--- src/rtl/stall_issue.sv ---
// Issue stage: streams a captured 8-instruction program into the pipeline,
// inserting no-op bubbles on read-after-write hazards and counting them.
module stall_issue (
  input  logic        clk,
  input  logic        rst,
  input  logic        load,
  input  logic [63:0] instrMemBits,
  input  logic        out_ready,
  output logic        out_valid,
  output logic [7:0]  out_instr,
  output logic        out_bubble,
  output logic [2:0]  out_slot,
  output logic        busy,
  output logic        done,
  output logic [3:0]  stall_count
);

  localparam logic [1:0] ST_IDLE  = 2'd0;
  localparam logic [1:0] ST_ISSUE = 2'd1;
  localparam logic [1:0] ST_DONE  = 2'd2;

  localparam logic [1:0] OPC_NOOP = 2'b00;
  localparam logic [1:0] OPC_ADD  = 2'b01;
  localparam logic [1:0] OPC_SW   = 2'b10;
  localparam logic [1:0] OPC_LW   = 2'b11;

  logic [1:0] state;
  logic [2:0] pc;
  logic [7:0] imem [8];

  // History of the two most recently accepted words (bubbles never write).
  logic       h1_wr_en;
  logic [2:0] h1_wr_reg;
  logic       h1_is_lw;
  logic       h2_wr_en;
  logic [2:0] h2_wr_reg;
  logic       h2_is_lw;

  logic [7:0] cur_word;
  logic [1:0] cur_opc;
  logic [2:0] cur_a;
  logic [2:0] cur_b;
  logic       reads_a;
  logic       reads_b;
  logic       writes;
  logic       haz_a;
  logic       haz_b;
  logic       hazard;
  logic       accept;
  logic       new_wr_en;
  logic [2:0] new_wr_reg;
  logic       new_is_lw;

  // Decode the instruction at pc and check its source registers against history.
  always_comb begin
    cur_word = imem[pc];
    cur_opc  = cur_word[7:6];
    cur_a    = cur_word[5:3];
    cur_b    = cur_word[2:0];
    reads_a  = (cur_opc == OPC_SW) || (cur_opc == OPC_ADD);
    reads_b  = (cur_opc != OPC_NOOP);
    writes   = (cur_opc == OPC_LW) || (cur_opc == OPC_ADD);
    // H1 blocks any producer; H2 only still blocks a load (one extra beat of latency).
    haz_a    = reads_a &&
               ((h1_wr_en && (h1_wr_reg == cur_a)) ||
                (h2_wr_en && h2_is_lw && (h2_wr_reg == cur_a)));
    haz_b    = reads_b &&
               ((h1_wr_en && (h1_wr_reg == cur_b)) ||
                (h2_wr_en && h2_is_lw && (h2_wr_reg == cur_b)));
    hazard   = (state == ST_ISSUE) && (haz_a || haz_b);
    accept   = (state == ST_ISSUE) && out_ready;
    // History entry for the word offered this cycle.
    new_wr_en  = !hazard && writes;
    new_wr_reg = hazard ? '0 : cur_a;
    new_is_lw  = !hazard && (cur_opc == OPC_LW);
  end

  // Output decode purely from registered state.
  always_comb begin
    out_valid  = (state == ST_ISSUE);
    out_bubble = hazard;
    out_instr  = (out_valid && !hazard) ? cur_word : '0;
    out_slot   = pc;
    busy       = (state == ST_ISSUE);
    done       = (state == ST_DONE);
  end

  // Sequencer: program capture, issue handshakes, history and bubble count.
  always_ff @(posedge clk) begin
    if (rst) begin
      state       <= ST_IDLE;
      pc          <= '0;
      h1_wr_en    <= 1'b0;
      h1_wr_reg   <= '0;
      h1_is_lw    <= 1'b0;
      h2_wr_en    <= 1'b0;
      h2_wr_reg   <= '0;
      h2_is_lw    <= 1'b0;
      stall_count <= '0;
      for (int unsigned i = 0; i < 8; i++) begin
        imem[i] <= '0;
      end
    end else begin
      case (state)
        ST_IDLE: begin
          if (load) begin
            for (int unsigned i = 0; i < 8; i++) begin
              imem[i] <= instrMemBits[(7 - i) * 8 +: 8];
            end
            pc          <= '0;
            h1_wr_en    <= 1'b0;
            h1_wr_reg   <= '0;
            h1_is_lw    <= 1'b0;
            h2_wr_en    <= 1'b0;
            h2_wr_reg   <= '0;
            h2_is_lw    <= 1'b0;
            stall_count <= '0;
            state       <= ST_ISSUE;
          end
        end
        ST_ISSUE: begin
          if (accept) begin
            h2_wr_en  <= h1_wr_en;
            h2_wr_reg <= h1_wr_reg;
            h2_is_lw  <= h1_is_lw;
            h1_wr_en  <= new_wr_en;
            h1_wr_reg <= new_wr_reg;
            h1_is_lw  <= new_is_lw;
            if (hazard) begin
              if (stall_count != 4'hF) begin
                stall_count <= stall_count + 4'd1;
              end
            end else begin
              pc <= pc + 3'd1;
              if (pc == 3'd7) begin
                state <= ST_DONE;
              end
            end
          end
        end
        ST_DONE: begin
          state <= ST_IDLE;
        end
        default: begin
          state <= ST_IDLE;
        end
      endcase
    end
  end

endmodule

--- config.mk ---
export PLATFORM = asap7
export DESIGN_NAME = stall_issue
export DESIGN_NICKNAME = d
export VERILOG_FILES = /design/src/rtl/stall_issue.sv
export SDC_FILE = /design/constraint.sdc
export NUM_CORES = 1
export LEC_CHECK = 0
export ABC_AREA = 1
export BUFFER_PORTS_ARGS = -buffer_cell BUFx2_ASAP7_75t_R
export CAP_MARGIN = 20
export CORE_ASPECT_RATIO = 0.8
export CORE_MARGIN = 1
export CORE_UTILIZATION = 25
export CORNER = BC
export DETAILED_ROUTE_END_ITERATION = 8
export GPL_ROUTABILITY_DRIVEN = 1
export MAX_ROUTING_LAYER = M5
export SYNTH_ARGS = -nofsm -noshare
export SYNTH_HDL_FRONTEND = slang
export SYNTH_SLANG_ARGS = --single-unit
--- constraint.sdc ---
# times in ps, capacitances in fF
create_clock -name clk -period 726 [get_ports clk]
set_clock_uncertainty 20 [all_clocks]
set_input_delay 108.9 -clock clk [delete_from_list [all_inputs] [get_ports clk]]
set_output_delay 108.9 -clock clk [all_outputs]
set_load 0.5 [all_outputs]
Word-level counts from Yosys, hierarchy flattened
Memory sizes are Yosys's and may differ from the RTL's. A register that Yosys moved wholly into a read port is not among the register bits.
Index checks and enable logic that the tools add are counted.

word-level totals
  bits in registers = 19
  bits in latches = 0
  RAM bits = 64
  bits in read-only memories = 0
  input bits = 68
  output and inout port bits = 19
  word-level logic and storage cells = 107
  memories kept = 1

cells by class
  add/subtract/negate cells = 2
  $mul = 0
  divide/modulo/power cells = 0
  magnitude comparators = 0
  equality and inequality tests = 17
  shift operators = 0
  muxes and demuxes = 45
  bitwise logic cells = 8
  reduce and logical (&&, ||, !) cells = 25

memory list
  memory  words  bits a word  read ports  clocked after memory_dff  wr ports  RTL line  text
  imem    8      8            1           1                         8         29        logic [7:0] imem [8];

operators with widths
  kind                   number
  $mux W8                9
  $mux W3                8
  $pmux W3 S2            3
  $mux W4                4
  $eq A3 B3 Y1           4
  $logic_and A1 B1 Y1    12
  $mux W1                11
  $mux W2                4
  $ne A2 B1 Y1 const B   4
  $or A1 B1 Y1           8
  $pmux W1 S2            4
  $pmux W4 S2            1
  $reduce_and A4 Y1      2
  $eq A2 B2 Y1 const B   3
  $logic_or A1 B1 Y1     5
  $reduce_and A5 Y1      1
  $add A4 B1 Y4 const B  1
  $eq A2 B1 Y1 const B   2
  $ne A2 B2 Y1 const B   2
  $ne A4 B4 Y1 const B   1
  $pmux W2 S2            1
  $reduce_bool A2 Y1     2
  $add A3 B1 Y3 const B  1
  $eq A3 B3 Y1 const B   1
  3 further kinds        3

Depth between registers and ports, before layout
Gate-level depths: netlist of the first run.

  depth after elaboration = 11
  depth in mapped cells = 15
  mapped depth without buffers = 14

Least setup slack after synthesis of the first run
No wires, ideal clock.

  path type = register to output
  start point = register with a tool-made name
  end point = output out_instr[0]
  arrival time = 245.7 ps
  data required time = 597.1 ps
  slack = 351.4 ps
  cell stages (with the launch flop) = 14
  buffers on the path = 2
  cell sequence = DFFHQNx1 BUFx6f BUFx4f NOR2x1 OAI21x1 NOR2x1 OAI21x1 NAND2x1 NOR2x1 NAND2x1 AOI21x1 NOR3x1 INVx2 NOR2x1

RTL lines
  item           RTL line  text
  end, declared  10        output logic [7:0] out_instr,

==> results of run 1 <==
how the worst max path moves through the flow:
stage                   start      endpoint  slack, ps  cells past startpoint
floorplan           flip-flop  out_instr[0]        351                     13
global placement    flip-flop  out_instr[2]        236                     11
detailed placement  flip-flop  out_instr[0]        232                     11
CTS                 flip-flop  out_instr[0]        174                     11
global route        flip-flop  out_instr[0]        151                     11
finish              flip-flop  out_instr[0]        173                     11
power by group through the flow:
stage | Clock (µW) | Sequential [µW] | Combinational, µW
after global placement | 0 | 218 | 109
after CTS | 139 | 210 | 110
after global routing | 144 | 211 | 115
after detailed placement | 0 | 217 | 110
after floorplan | 0 | 212 | 96.0
final | 137 | 210 | 109
stage by stage:
step | hold slack, ps | instance area [µm²]
2_1_floorplan | 24.4 | 75.8
3_3_place_gp | 26.0 | 82.1
3_5_place_dp | 25.6 | 82.1
4_1_cts | 26.9 | 84.6
5_1_grt | 29.1 | 84.6
6_report | 26.8 | 84.6
kinds of logic (layout without fill, tap and decap cells):
family	count (synthesis)	count (layout)	synth area share, %
buf+inv	143	215	11.3
simple gates	160	160	20.2
flops	86	86	33.1
xor+xnor	2	2	0.442
compound gates	226	226	35.0
cell type report:
cell class                      instances  area [µm²]  area share, %
Clock buffer                           11        1.59           1.88
Clock inverter                          5       0.948           1.12
Inverter                              109        4.91           5.81
Multi-Input combinational cell        388        42.1           49.8
Sequential cell                        86        25.1           29.7
Tap cell                              114        3.32           3.93
Timing Repair Buffer                   90        6.62           7.82
cells in the final DEF, fill, tap and decap left out, drive strengths merged:
cell	netlist	routed
XOR2	1	1
XNOR2	1	1
DFFHQN	86	86
NOR3	4	4
OAI21	65	65
INV	109	112
AND2	17	17
OR4	3	3
NAND3	9	9
AO21	27	27
NAND2	58	58
CKINVDC	0	2
AND3	5	5
AOI21	58	58
NOR2	64	64
AO221	1	1
BUF	34	101
OA21	6	6
AO22	69	69
metal layers:
| layer | up-vias | wire length, µm | track usage, % |
|---|---|---|---|
| M2 | 2835 | 839 | 14.8 |
| M3 | 225 | 791 | 10.6 |
| M5 | 0 | 65 | 1.75 |
| M7 | - | 0 | - |
| M4 | 66 | 97 | 1.42 |
| M1 | 2165 | - | - |
| M6 | 0 | 0 | - |
worst register-to-register path, stage by stage (launching register included):
cell and delay, ps:
DFFHQNx1 99, INVx2 69, AOI21x1 56, NOR2x2 24
NAND2x1 14, AOI21x1 9, NAND2x1 13, AOI21x1 18
OAI21x1 33, NAND3x1 13, AOI21x1 12
==> metrics, run 1 <==
TNS Setup=0 ps; status=completed; Buf/Inv on CP=3; Commonest cells post-synth=INVx1, DFFHQNx1, AO22x1; most frequent CP cell=AOI21x1; Largest Register=imem; PnR worst setup slack=173 ps; prevailing post-synth register cell=DFFHQNx1; switch share=32.9%; CP endpoint kind=output pin; largest area contributor in the netlist=DFFHQNx1; largest net degree at the start of global routing=65; initial core utilization=25.3%; Max-Cap Viols=0; dpl cells=787; Synth Warn #=1; DR WL/cell=2.23 µm; worst setup path category=reg -> out; RSZ-0062 raised after global routing=false; most frequent cell after synthesis=INVx1; syn avg cell area=0.123 µm²; number of I/O pins=87; CP Launch Type=flip-flop; Initial DRT Pass Iterations=3; pre-CTS setup slack=232 ps; H-tree Lvls=3; DRC Markers=0; hold_sp=imem[5][5]; fmax=1810 MHz; synth-to-layout area growth=11.6%; Inserted Diodes=0; maximum VDD drop=0.00130 V; Worst Hold Path Cells=2; Comb pwr share=24.0%; nets@finish=752; 1st-iter DRT viols=74; Worst-path clk slew=22 ps; fin util=28.3%; Async SR Flop Fraction=0%; CTS Root Cell=BUFx4; flop-to-flop setup slack=334 ps; Worst path slowest cell=DFFHQNx1; buffers inserted during post-CTS setup optimization=0; FF-to-FF path depth=10; Die X=21.5 µm; cts bufs inserted=9; Hold Path End=imem[5][5]; row count=57; Synth area leaders=DFFHQNx1, AO22x1, OAI21x1; delay-heaviest family, CP=flip-flops; Clk pwr share=30.0%; Port Buf Inserts=86; Seq pwr share=46.1%; Largest register FFs=64; distinct cell type count after synthesis=27; Critical Path Fanout Max=15; Antenna Nets Post-Route=0; Critical Path Max Stage Delay=99 ps; Yosys top cell area share=33.1%; CTS tree=done; Seq/Total Area, Yosys=33.1%; Hold Buf Count CTS=0; Total GRT Usage=7.60%; P_sw=150 µW; Resized cells post-CTS=0; Syn Inst Count=617; clock latency at the later pin of the worst-skew pair=51 ps; routed wire length=1.79 mm; Final min period=553 ps; design internal power=306 µW; Critical Path RT=597 ps; core box area=299 µm²; die area=377 µm²; Mapped Nets=685; relative slew slack=52.2%; Leakage=0.0480 µW; clk buf depth=2; vias in the first global route=4960; Worst-Margin Slew=153 ps; top flop regs=imem (64), stall_count (4); clock sinks=86; post-DP HPWL=1.37 mm; Hold/Removal Path Class=reg -> reg; share of cells above drive strength 1=20.5%; via count=5291; first-pass GRT wire length=2.70 mm; gr ovfl total=0; synthesized flop and latch total=86; final setup fails=0; cells along the critical path=INVx2 -> AOI21x1 -> NOR2x2 -> NAND2x1 -> AOI21x1 -> NAND2x1 -> AOI21x1 -> NOR3x1 -> INVx2 -> NOR2x1 -> BUFx2; Die Span Y=17.6 µm; period utilization=76.2%; number of fill cells=1373; Worst Path Arrival=424 ps; fin cells=803; final slew viol count=0; gpl congestion=0.592; Final Hold Viols=0; Pwr Total=456 µW; Power Density=5390 nW/µm²; Via density=6.59; mapped cell area=75.8 µm²
(Power assumes the default switching activity.)
==> run 2, diff against run 1 <==
clock period = 460 ps   (was 726 ps; I/O delays follow)
==> metrics, run 2 (synthesized netlist as in run 1, its figures left out) <==
clk buf depth=2; Worst path slowest cell=DFFHQNx2; fin util=28.4%; Power Density=8280 nW/µm²; routed wire length=1.79 mm; clock latency at the later pin of the worst-skew pair=50 ps; initial core utilization=25.3%; Final Hold Viols=0; die area=377 µm²; Port Buf Inserts=86; largest net degree at the start of global routing=65; final setup fails=0; number of I/O pins=87; Final min period=441 ps; CTS Root Cell=BUFx4; core box area=299 µm²; hold_sp=instrMemBits[29]; row count=57; CTS tree=done; most frequent cells in the layout=INVx1, BUFx2, DFFHQNx1; via count=5311; Worst-Margin Slew=107 ps; Critical Path RT=371 ps; Initial DRT Pass Iterations=4; TNS Setup=0 ps; CP endpoint kind=output pin; Die X=21.5 µm; RSZ-0062 raised after global routing=false; Buf/Inv on CP=3; Critical Path Fanout Max=18; Hold/Removal Path Class=in -> reg; nets@finish=763; final slew viol count=0; cells along the critical path=BUFx3 -> NOR2x1 -> OAI21x1 -> NOR2x2 -> NOR2x2 -> NAND2x1 -> AOI21x1 -> NAND2x1 -> AOI21x1 -> NOR3x1 -> INVx2 -> NOR2x1 -> BUFx2; DR WL/cell=2.19 µm; Inserted Diodes=0; CP Launch Type=flip-flop; DRC Markers=0; maximum VDD drop=0.00201 V; H-tree Lvls=3; Critical Path Max Stage Delay=61 ps; synth-to-layout area growth=12.2%; Worst-path clk slew=22 ps; top flop regs=imem (64), stall_count (4); post-DP HPWL=1.39 mm; fmax=2270 MHz; share of cells above drive strength 1=21.9%; Largest register FFs=64; first-pass GRT wire length=2.70 mm; period utilization=96.0%; gpl congestion=0.640; delay-heaviest family, CP=simple AND/OR/NAND/NOR gates; 1st-iter DRT viols=114; Antenna Nets Post-Route=0; hold slack=7.94 ps; M4 routed WL=139 µm; worst setup path category=reg -> out; Via density=6.52; Largest Register=imem; most common cell after layout, fill and taps aside=INVx1; Total GRT Usage=7.59%; relative slew slack=66.6%; Die Span Y=17.6 µm; gr ovfl total=0; Hold Buf Count CTS=0; vias in the first global route=5030; Worst Path Arrival=352 ps; wl on M2=811 µm; cts bufs inserted=9; Max-Cap Viols=0; status=completed; M3 WL=765 µm; clock sinks=86; Leakage=0.0494 µW
-- run 2: changes by cell type in the layout (fill, tap and decap cells not counted), sizes merged --
cell     delta
BUF        +11
INV         +2
CKINVDC     -2
-- run 2: worst paths after layout --
kind	cells past startpoint	slack [ps]	end
max	13	19	out_instr[2]
min	2	8	imem[4][5]
max reg2reg	14	128	out_slot[0]
min reg2reg	2	27	imem[1][5]
-- run 2: routing by layer --
layer	share of wire (%)	vias to the layer above	global-route usage, %
M7	0	-	-
M6	0	0	-
M5	3.8	0	1.75
M4	7.8	63	2.27
M3	43	232	10.2
M2	45	2828	14.5
M1	-	2188	-
-- run 2: worst reg2reg max path, delay by kind of cell (launching register included) --
family                 cells  stage delay (ps)
AND/OR/NAND/NOR            7              114
buffers and inverters      3               71
AO/OA/AOI/OAI              4               55
flip-flops                 1               61
-- run 2: power by group --
group / internal (µW) / switching [µW]
Combinational: 74.5 / 103
Sequential: 311 / 19.2
Clock: 86.7 / 110
Total: 472 / 233
-- run 2: repair_timing --
| action | CTS | global route |
|---|---|---|
| endpoints found under the setup margin | 0 | 5 |
| setup buffers | 0 | 7 |
| gates resized for setup | 0 | 2 |
-- run 2: stage by stage --
stage,area (µm²),instances,worst slack [ps],power [µW]
4_1_cts,84.4,807,7.60,705
3_5_place_dp,82.5,791,64.6,516
3_3_place_gp,82.5,791,69.8,516
2_1_floorplan,75.8,617,125,487
5_1_grt,85.0,814,3.44,727
6_report,85.0,814,18.6,704
-- run 2: cell type report --
cell class,instances,area [µm²]
Clock buffer,11,1.43
Tap cell,114,3.32
Timing Repair Buffer,101,7.64
Multi-Input combinational cell,388,42.1
Inverter,109,4.93
Sequential cell,86,25.1
Clock inverter,5,0.481
Fill cell,1419,214
==> run 3, diff against run 2 <==
==> constraint.sdc (replaced) <==
# times in ps, capacitances in fF
create_clock -name clk -period 460 [get_ports clk]
set_clock_uncertainty 20 [all_clocks]
set_input_delay 23 -clock clk [delete_from_list [all_inputs] [get_ports clk]]
set_output_delay 23 -clock clk [all_outputs]
set_load 0.5 [all_outputs]
==> metrics, run 3 (synthesized netlist as in run 1, its figures left out) <==
clk buf depth=2; number of I/O pins=87; nets@finish=1015; hold slack=1.58 ps; gr ovfl total=0; synth-to-layout area growth=36.7%; 1st-iter DRT viols=78; die area=377 µm²; Max-Cap Viols=0; CP Launch Type=flip-flop; multi-input logic area=42.1 µm²; cell area after placement=82.2 µm²; Resized cells post-CTS=0; Leakage=0.0602 µW; Die Span Y=17.6 µm; Final min period=414 ps; Worst-path clk slew=23 ps; Antenna Nets Post-Route=0; period utilization=89.9%; CTS tree=done; routed wire length=1.89 mm; clock sinks=86; fmax=2420 MHz; Worst Path Arrival=371 ps; post-DP HPWL=1.36 mm; final setup fails=0; clock latency at the later pin of the worst-skew pair=51 ps; Hold/Removal Path Class=in -> reg; maximum VDD drop=0.00245 V; Final Hold Viols=0; status=completed; finished layout cell area=104 µm²; pre-CTS setup slack=104 ps; dpl cells=788; DRC Markers=0; Die X=21.5 µm; share of cells above drive strength 1=42.4%; Port Buf Inserts=86; number of fill cells=1433; RSZ-0062 raised after global routing=false; PnR worst setup slack=46.4 ps; TNS Setup=0 ps; H-tree Lvls=3; fin cells=1066; DR WL/cell=1.78 µm; cts bufs inserted=9; relative slew slack=66.6%; via count=6312; Total GRT Usage=7.87%; CTS Root Cell=BUFx4; CP endpoint kind=output pin; gpl congestion=0.584; final slew viol count=0; Largest Register=imem; Worst-Margin Slew=107 ps; first-pass GRT wire length=2.87 mm; top flop regs=imem (64), stall_count (4); Critical Path Fanout Max=39; Reg area=25.1 µm²; initial core utilization=25.3%; most frequent cells in the layout=BUFx2, INVx1, DFFHQNx1; most common cell after layout, fill and taps aside=BUFx2; Largest register FFs=64; worst setup path category=reg -> out; largest net degree at the start of global routing=65; Inserted Diodes=0; row count=57; vias in the first global route=5712; Critical Path RT=417 ps; Initial DRT Pass Iterations=4; core box area=299 µm²; Via density=5.92; Power Density=7290 nW/µm²
## run 3: changes by cell type in the layout (fill, tap and decap cells not counted), sizes merged
| cell | before | now |
|---|---|---|
| INV | 114 | 113 |
| CKINVDC | 0 | 2 |
| BUF | 112 | 363 |
## run 3: final timing paths
check / depth (start not counted) / from / end / slack [ps]
max: 11 / flip-flop / out_instr[7] / 46
min: 5 / instrMemBits[51] / imem[1][3] / 2
max reg2reg: 13 / flip-flop / h1_is_lw / 119
min reg2reg: 2 / stall_count[2] / stall_count[2] / 29
## run 3: critical path, cell delays in order, from the launching register on
cell and delay, ps:
DFFHQNx2 66, BUFx6f 30, AO21x1 26, AO21x1 19, AOI21x1 10, NOR2x1 21
XNOR2x1 23, AOI21x1 23, NOR3x1 30, INVx2 21, NOR2x1 9, BUFx2 15
## run 3: where the power goes
part,switching (µW),internal (µW)
logic,115,113
registers,19.1,311
clock network,123,75.1
total,257,499
## run 3: through the flow
stage	util (%)	power, µW
floorplan	-	487
global placement	27.5	515
detailed placement	27.5	515
CTS	32.2	739
global route	34.6	781
finish	34.6	756
## run 3: layout make-up
cell class	instances	area share (%)
Multi-Input combinational cell	388	40.7
Sequential cell	86	24.2
Clock buffer	10	1.11
Tap cell	114	3.21
Timing Repair Buffer	353	25.0
Clock inverter	6	1.10
Inverter	109	4.74
## run 3: what timing repair did
item                                    CTS  global route
endpoints found under the setup margin    0             0
hold buffers                            162           100
hold endpoints to repair                 77            77
setup buffers                             0             0
## run 3: layer usage
metal | up-vias | wire (µm) | global-route usage, %
M7 | - | 0 | -
M6 | 0 | 0 | -
M5 | 0 | 59 | 1.65
M4 | 57 | 93 | 1.46
M3 | 211 | 897 | 11.6
M2 | 3353 | 844 | 14.7
M1 | 2691 | - | -
